**config.mk**
```make
export PLATFORM = ihp-sg13g2
export DESIGN_NAME = sr_latch_ctrl
export DESIGN_NICKNAME = d
export VERILOG_FILES = /design/src/rtl/sr_ctrl_pkg.sv /design/src/rtl/sr_rr_arb2.sv /design/src/rtl/sr_latch_ctrl.sv
export SDC_FILE = /design/constraint.sdc
export NUM_CORES = 1
export LEC_CHECK = 0
export BUFFER_PORTS_ARGS = -buffer_cell sg13g2_buf_1
export CAP_MARGIN = 20
export CORE_MARGIN = 35
export CORE_UTILIZATION = 30
export DETAILED_ROUTE_END_ITERATION = 7
export PLACE_DENSITY_LB_ADDON = 0.12
export SYNTH_ARGS = -nofsm -noshare
export SYNTH_HDL_FRONTEND = slang
export SYNTH_SLANG_ARGS = --single-unit
```
**constraint.sdc**
```tcl
create_clock -name clk -period 1.1 [get_ports clk]
set_input_delay 0.22 -clock clk [delete_from_list [all_inputs] [get_ports clk]]
set_output_delay 0.22 -clock clk [all_outputs]
set_load 0.005 [all_outputs]
```
**src/rtl/sr_ctrl_pkg.sv**
```systemverilog
// Shared types and constants for the SR latch bank controller.
package sr_ctrl_pkg;

  typedef enum logic [1:0] {
    IDLE,
    PULSE,
    SETTLE,
    CHECK
  } state_e;

  localparam logic OP_SET = 1'b1;
  localparam logic OP_RST = 1'b0;

  localparam logic REQ_A = 1'b0;
  localparam logic REQ_B = 1'b1;

endpackage

```
**src/rtl/sr_rr_arb2.sv**
```systemverilog
// Two-way round-robin arbiter. The pointer names the side that wins a tie and
// flips to the side opposite the winner whenever a grant is taken.
module sr_rr_arb2
  import sr_ctrl_pkg::*;
(
  input  logic       clk,
  input  logic       rst,
  input  logic [1:0] valid,
  input  logic       advance,
  output logic [1:0] grant,
  output logic       ptr
);

  logic ptr_q, ptr_d;

  // Grant selection and pointer update
  always_comb begin
    grant = 2'b00;
    if (valid == 2'b11) begin
      grant = (ptr_q == REQ_A) ? 2'b01 : 2'b10;
    end else begin
      grant = valid;
    end
    ptr_d = ptr_q;
    if (advance && (grant != 2'b00)) begin
      ptr_d = grant[0] ? REQ_B : REQ_A;
    end
  end

  // Pointer register
  always_ff @(posedge clk or posedge rst) begin
    if (rst) begin
      ptr_q <= REQ_A;
    end else begin
      ptr_q <= ptr_d;
    end
  end

  assign ptr = ptr_q;

endmodule

```
**src/rtl/sr_latch_ctrl.sv**
```systemverilog
// Sequencer for a bank of NAND SR latches: arbitrates two requesters, drives one
// active-low sbar/rbar pulse, then a settle gap. Optional readback check of the
// latch Q outputs is enabled with `SR_LATCH_CTRL_READBACK_EN.
module sr_latch_ctrl
  import sr_ctrl_pkg::*;
#(
  parameter int unsigned N        = 8,
  parameter int unsigned IDXW     = $clog2(N),
  parameter int unsigned PULSE_W  = 2,
  parameter int unsigned SETTLE_W = 1
) (
  input  logic            clk,
  input  logic            rst,
  input  logic            a_valid,
  output logic            a_ready,
  input  logic [IDXW-1:0] a_idx,
  input  logic            a_set,
  input  logic            b_valid,
  output logic            b_ready,
  input  logic [IDXW-1:0] b_idx,
  input  logic            b_set,
  output logic [N-1:0]    sbar,
  output logic [N-1:0]    rbar,
  input  logic [N-1:0]    q_in,
  output logic            busy,
  output logic            err
);

  localparam int unsigned MAXW = (PULSE_W > SETTLE_W) ? PULSE_W : SETTLE_W;
  localparam int unsigned CNTW = $clog2(MAXW) + 1;
  localparam logic [CNTW-1:0] PULSE_LOAD  = CNTW'(PULSE_W - 1);
  localparam logic [CNTW-1:0] SETTLE_LOAD = CNTW'(SETTLE_W - 1);

  state_e            state_q, state_d;
  logic [CNTW-1:0]   cnt_q, cnt_d;
  logic [IDXW-1:0]   idx_q, idx_d;
  logic              op_q, op_d;
  logic              hit_q, hit_d;
  logic [N-1:0]      sbar_q, sbar_d;
  logic [N-1:0]      rbar_q, rbar_d;
  logic [N-1:0]      sel;
  logic              pulse_on;
  logic [1:0]        grant;
  logic              in_idle;
  logic              rr_ptr_unused;

  // Single low bit for an in-range index, nothing otherwise
  function automatic logic [N-1:0] onehot(input logic [IDXW-1:0] i, input logic h);
    logic [N-1:0] m;
    m = {{(N-1){1'b0}}, 1'b1} << i;
    return h ? m : '0;
  endfunction

  assign in_idle = (state_q == IDLE);

  sr_rr_arb2 u_arb (
    .clk     (clk),
    .rst     (rst),
    .valid   ({b_valid, a_valid}),
    .advance (in_idle),
    .grant   (grant),
    .ptr     (rr_ptr_unused)
  );

  assign a_ready = in_idle & grant[0];
  assign b_ready = in_idle & grant[1];

  // Next-state, counter reload and line decode
  always_comb begin
    state_d  = state_q;
    cnt_d    = cnt_q;
    idx_d    = idx_q;
    op_d     = op_q;
    hit_d    = hit_q;
    pulse_on = 1'b0;
    unique case (state_q)
      IDLE: begin
        if (grant != 2'b00) begin
          idx_d    = grant[1] ? b_idx : a_idx;
          op_d     = grant[1] ? b_set : a_set;
          hit_d    = 32'(idx_d) < N;
          state_d  = PULSE;
          cnt_d    = PULSE_LOAD;
          pulse_on = 1'b1;
        end
      end
      PULSE: begin
        if (cnt_q == '0) begin
          state_d = SETTLE;
          cnt_d   = SETTLE_LOAD;
        end else begin
          cnt_d    = cnt_q - CNTW'(1);
          pulse_on = 1'b1;
        end
      end
      SETTLE: begin
        if (cnt_q == '0) begin
`ifdef SR_LATCH_CTRL_READBACK_EN
          state_d = CHECK;
`else
          state_d = IDLE;
`endif
        end else begin
          cnt_d = cnt_q - CNTW'(1);
        end
      end
      CHECK: begin
        state_d = IDLE;
      end
      default: begin
        state_d = IDLE;
      end
    endcase
    // Only one of sbar/rbar can ever carry the low bit, so the forbidden state is unreachable
    sel    = pulse_on ? onehot(idx_d, hit_d) : '0;
    sbar_d = ~((op_d == OP_SET) ? sel : '0);
    rbar_d = ~((op_d == OP_RST) ? sel : '0);
  end

  // State, counter, op and registered line drivers
  always_ff @(posedge clk or posedge rst) begin
    if (rst) begin
      state_q <= IDLE;
      cnt_q   <= '0;
      idx_q   <= '0;
      op_q    <= OP_RST;
      hit_q   <= 1'b0;
      sbar_q  <= '1;
      rbar_q  <= '1;
    end else begin
      state_q <= state_d;
      cnt_q   <= cnt_d;
      idx_q   <= idx_d;
      op_q    <= op_d;
      hit_q   <= hit_d;
      sbar_q  <= sbar_d;
      rbar_q  <= rbar_d;
    end
  end

  assign sbar = sbar_q;
  assign rbar = rbar_q;
  assign busy = ~in_idle;

`ifdef SR_LATCH_CTRL_READBACK_EN
  logic [N-1:0] q_meta, q_sync;
  logic         err_q;
  logic         mism;

  assign mism = (state_q == CHECK) && hit_q &&
                ((|(q_sync & onehot(idx_q, 1'b1))) != op_q);

  // Two-flop synchroniser for latch Q feedback and sticky mismatch flag
  always_ff @(posedge clk or posedge rst) begin
    if (rst) begin
      q_meta <= '0;
      q_sync <= '0;
      err_q  <= 1'b0;
    end else begin
      q_meta <= q_in;
      q_sync <= q_meta;
      err_q  <= err_q | mism;
    end
  end

  assign err = err_q;
`else
  logic unused_q_in;
  assign unused_q_in = ^q_in;
  assign err = 1'b0;
`endif

endmodule
```
# --- After elaboration in Yosys (flattened, before gate mapping) ---
# Cells that the tools add are included.
totals:
  ff_bits: 26
  output_inout_bits: 20
op_classes:
  add_sub_neg: 1
  n_eq_ne: 8
  shifts: 1
  mux: 25
  bitwise: 5
  reduce_logical: 7
ops:
  columns: ["operator", "count"]
  rows:
  - ["$mux 8", 4]
  - ["$not 8->8", 2]
  - ["$mux 2", 7]
  - ["$mux 3", 3]
  - ["$mux 1", 8]
  - ["$pmux 2 s4", 1]
  - ["$shl 1x3->8 const A", 1]
  - ["$eq 2x2->1 const B", 3]
  - ["$ne 2x2->1 const B", 3]
  - ["$pmux 2 s3", 1]
  - ["$reduce_and 3->1", 2]
  - ["$logic_not 2->1", 2]
  - ["$reduce_bool 3->1", 1]
  - ["$and 1x1->1", 2]
  - ["$eq 2x1->1 const B", 1]
  - ["$ne 2x1->1 const B", 1]
  - ["$pmux 1 s2", 1]
  - ["$reduce_bool 2->1", 1]
  - ["$sub 2x1->2 const B", 1]
  - ["$logic_and 1x1->1", 1]
  - ["$not 1->1", 1]

# --- Longest topological paths before layout ---
depth:
  word_depth: 10
  depth_mapped: 7
  depth_no_buf: 6

# --- Hierarchy ---
# From an unflattened synthesis, not the netlist that was laid out.
hier_totals:
  hier_cells: 153
  area_unflattened_um2: 2458.3
by_module_without_submodules:
  columns: ["module", "n_inst", "cells_each", "area_each_um2", "seq_area_each_um2"]
  rows:
  - ["sr_latch_ctrl", 1, 144, 2344.0, 1224.7]
  - ["sr_rr_arb2", 1, 9, 114.3, 49.0]

# --- Least setup slack after synthesis ---
# No wires, ideal clock.
synth_path:
  kind: "register -> register"
  startpoint: "register state_q[1]"
  endpoint: "register sbar_q[6] (netlist: sbar[6])"
  arrival_ns: 0.880
  slack_ns: 0.081
  stages_incl_launch_ff: 7
  path_buffers: 2
  period_less_slack_ns: 1.019
  cell_sequence: "dfrbpq_1 nor2_2 and2_1 buf_2 a221oi_1 buf_4 nor4_1"
synth_via:
  elab_chain_len: 7
synth_rtl:
  columns: ["item", "line", "source"]
  rows:
  - ["start: declaration", "sr_latch_ctrl.sv:34", "state_e state_q, state_d;"]
  - ["start signal: assignment", "sr_latch_ctrl.sv:131", "state_q <= state_d;"]
  - ["$logic_not 2->1", "sr_latch_ctrl.sv:76", "unique case (state_q)"]
  - ["$mux 3", "sr_latch_ctrl.sv:76", null]
  - ["$shl 1x3->8", "sr_latch_ctrl.sv:50", "m = {{(N-1){1'b0}}, 1'b1} << i;"]
  - ["$mux 8", "sr_latch_ctrl.sv:51", "return h ? m : '0;"]
  - ["$mux 8", "sr_latch_ctrl.sv:115", "sel = pulse_on ? onehot(idx_d, hit_d) : '0;"]
  - ["$mux 8 (*)", "sr_latch_ctrl.sv:116", "sbar_d = ~((op_d == OP_SET) ? sel : '0);"]
  - ["$not 8->8 (*)", "sr_latch_ctrl.sv:116", null]
  - ["end signal: assignment", "sr_latch_ctrl.sv:136", "sbar_q <= sbar_d;"]
  - ["end: declaration", "sr_latch_ctrl.sv:39", "logic [N-1:0] sbar_q, sbar_d;"]
# Every way passes the cells marked *; elsewhere a longest branch is shown, timed or not.
# A chain may end at the register's enable or synchronous reset.

# --- Worst setup path after layout ---
layout_path:
  startpoint: "register state_q[1]"
  endpoint: "register sbar_q[2] (netlist: sbar[2])"
# Same word-level chain as after synthesis.

==> results.json <==
{
  "synth_mux_area_share_pct": 2.24,
  "area_delta_synth_final_pct": 34.2,
  "grt_antenna_before_repair": 0,
  "rsz0062_at_grt": "yes",
  "avgSynthCellArea_um2": 16.1,
  "placed_area_um2": 2910,
  "coreArea_um2": 7800,
  "ir_drop_v": 0.00574,
  "initial_core_util_pct": 31.1,
  "period_share_pct": 100,
  "clk_pin_slew_worst_paths_ns": 0.05,
  "yosysSeqAreaShare_pct": 52.4,
  "maxCapViolCount": 0,
  "h-tree-depth": 2,
  "crit_path_end_kind": "register",
  "yosys.area_share.simple_pct": 22.1,
  "yosys.area.top_type": "dfrbpq_1",
  "drt_first_pass_iters": 6,
  "root_buffer": "buf_4",
  "drive_gt1_share_pct": 21.7,
  "grt_max_degree": 9,
  "synth-xor-area-share_pct": 0,
  "synth_compound_area_share_pct": 12.9,
  "tightest_slew_ns": 0.237,
  "path_class": "reg2reg",
  "fin_area_um2": 3260,
  "finalWirelength_mm": 5.51,
  "num_vias": 1249,
  "fmax_mhz": 906,
  "clock_latency_ns": 0.20,
  "finalMaxSlewViolations": 0,
  "cts_buffer_depth": 2,
  "maxSlewHeadroom_pct": 90.5,
  "grt_use_total_pct": 2.98,
  "synth_nets": 171,
  "finalWorstSetupSlack_ns": -0.00323,
  "synthTopCellsByArea": "dfrbpq_1 (52%), nor4_1 (8.5%), inv_1 (5.8%), a21oi_1 (5.6%), o21ai_1 (3.4%)",
  "dp_cells": 211,
  "cts_tree": "done",
  "dp_hpwl_mm": 4.34,
  "drv_fanout": 0,
  "grt_pass1_wl_mm": 8.53,
  "fillCellCount": 507,
  "portBuffers": 30,
  "antenna_cells": 0,
  "violations": "negative setup slack",
  "worstPathArrival_ns": 1.16,
  "final_cells": 226,
  "dp_slack_ns": -0.140,
  "cellPowerDensity_nw_per_um2": 1110,
  "synth_comb_area_leader": "simple AND/OR/NAND/NOR gates",
  "rows": 23,
  "synthCells": 151,
  "gp_routability_congestion": 0.520,
  "pin_count": 40,
  "finalPower_uw": 3620,
  "overflow": 0,
  "via_per_inst": 5.53,
  "cts_made_buffers": 5,
  "clock-sinks": 26,
  "nets": 246,
  "die_area_um2": 25600,
  "p_leak_uw": 0.296,
  "ys.flop_type": "dfrbpq_1",
  "synth.distinct_cells": 27,
  "synth.top_cell.area_share_pct": 52.4,
  "grt_pass1_vias": 1334,
  "critPathLaunchType": "register",
  "die_y_um": 160,
  "wl_per_cell_um": 24.4,
  "hold_class": "reg2reg",
  "ctsHoldBuffers": 0,
  "path_max_fanout": 8,
  "status": "finished, violations left",
  "fin_crit_ns": 1.10,
  "fin_skew_ns": 0.00928,
  "die_w_um": 160,
  "synth_seq_cells": 26,
  "drt_iter0_drc": 41,
  "drc": 0,
  "syn-cell-area_um2": 2430,
  "finalSetupViolations": 3,
  "ant_nets": 0,
  "synth-warning-count": 1,
  "required_ns": 1.16,
  "hold_viol": 0,
  "utilization_pct": 41.8,
  "n_tap_cell": 0
}
power by group:
group          switching, uW  internal (uW)
clock                    203            174
combinational            833            677
sequential              80.5           1650
per-layer routing:
metal | GRT usage (%) | part of all wire, % | wire (um)
Metal2 | 6.57 | 50 | 2760
Metal3 | 5.44 | 49 | 2710
Metal4 | 0 | 0.67 | 37
Metal5 | 0 | 0 | 0
placed cells by master (no fill, tap or decap), types with 3 or more instances in the layout:
cell and n:
a21oi_1 13, a221oi_1 4, and2_1 5, and4_2 3, buf_1 59, buf_2 8
buf_4 8, buf_8 5, dfrbpq_1 24, inv_1 28, mux2_1 3, nand2_1 5
nand2b_1 3, nor2_1 3, nor3_1 4, nor4_1 8, nor4_2 11, o21ai_1 9
or2_1 3
cell type report:
type,count,area [um^2],share of cell area (%)
clock buffers,5,72.6,2.23
clock inverters,2,10.9,0.334
inverters,29,178,5.45
multi-input cells,88,1050,32.3
flip-flops and latches,26,1280,39.2
tie cells,1,7.26,0.223
repair buffers,75,662,20.3
flip-flops by register name, summed over array words and instances, names as in the netlist:
register   flops
rbar           8
sbar           8
idx_q          3
cnt_q          2
state_q        2
hit_q          1
op_q           1
u_arb.ptr      1
through the flow:
stage                     hold WS [ns]   TNS, ns
after global routing             0.312    -0.595
after CTS                        0.266   -0.0400
after floorplan                  0.261         0
after global placement           0.279     -1.13
after detailed placement         0.276     -1.59
final                            0.292  -0.00732
final timing paths:
kind                       slack [ns]  endpoint  cells past startpoint        from
max                            -0.003   sbar[2]                      7  state_q[1]
min reg2reg                      0.29     hit_q                      2       hit_q
min                              0.29     hit_q                      2       hit_q
max in group asynchronous        0.55   sbar[3]                      3         rst
min in group asynchronous        0.38   sbar[0]                      2         rst
max reg2reg                    -0.003   sbar[2]                      7  state_q[1]
worst max-delay path, stage by stage (launching register included):
cell and delay (ns):
dfrbpq_2 0.21, nor2_2 0.07, buf_8 0.10, inv_8 0.03, a221oi_1 0.13, a22oi_1 0.17, buf_8 0.13, nor4_2 0.13
synthesized netlist by cell type, types with 3 or more instances:
cell type	count
or2_1	3
dfrbpq_1	26
nor4_1	19
and2_1	5
nor2_1	3
nor2b_1	3
nor3_1	5
a221oi_1	4
mux2_1	3
and4_2	3
o21ai_1	9
nand2_1	6
buf_4	3
inv_1	26
nand2b_1	3
a21oi_1	15
logic make-up (layout without fill, tap and decap cells):
family          count (synthesis)  after routing
simple gates                   54             54
flops                          26             26
mux                             3              3
other cells                     1              1
compound gates                 31             31
buf+inv                        36            111
what timing repair did:
item	in CTS	in global routing
pin swaps	8	6
gates resized for setup	12	15
setup buffers	5	3
endpoints found under the setup margin	15	18
(Power assumes the default switching activity.)
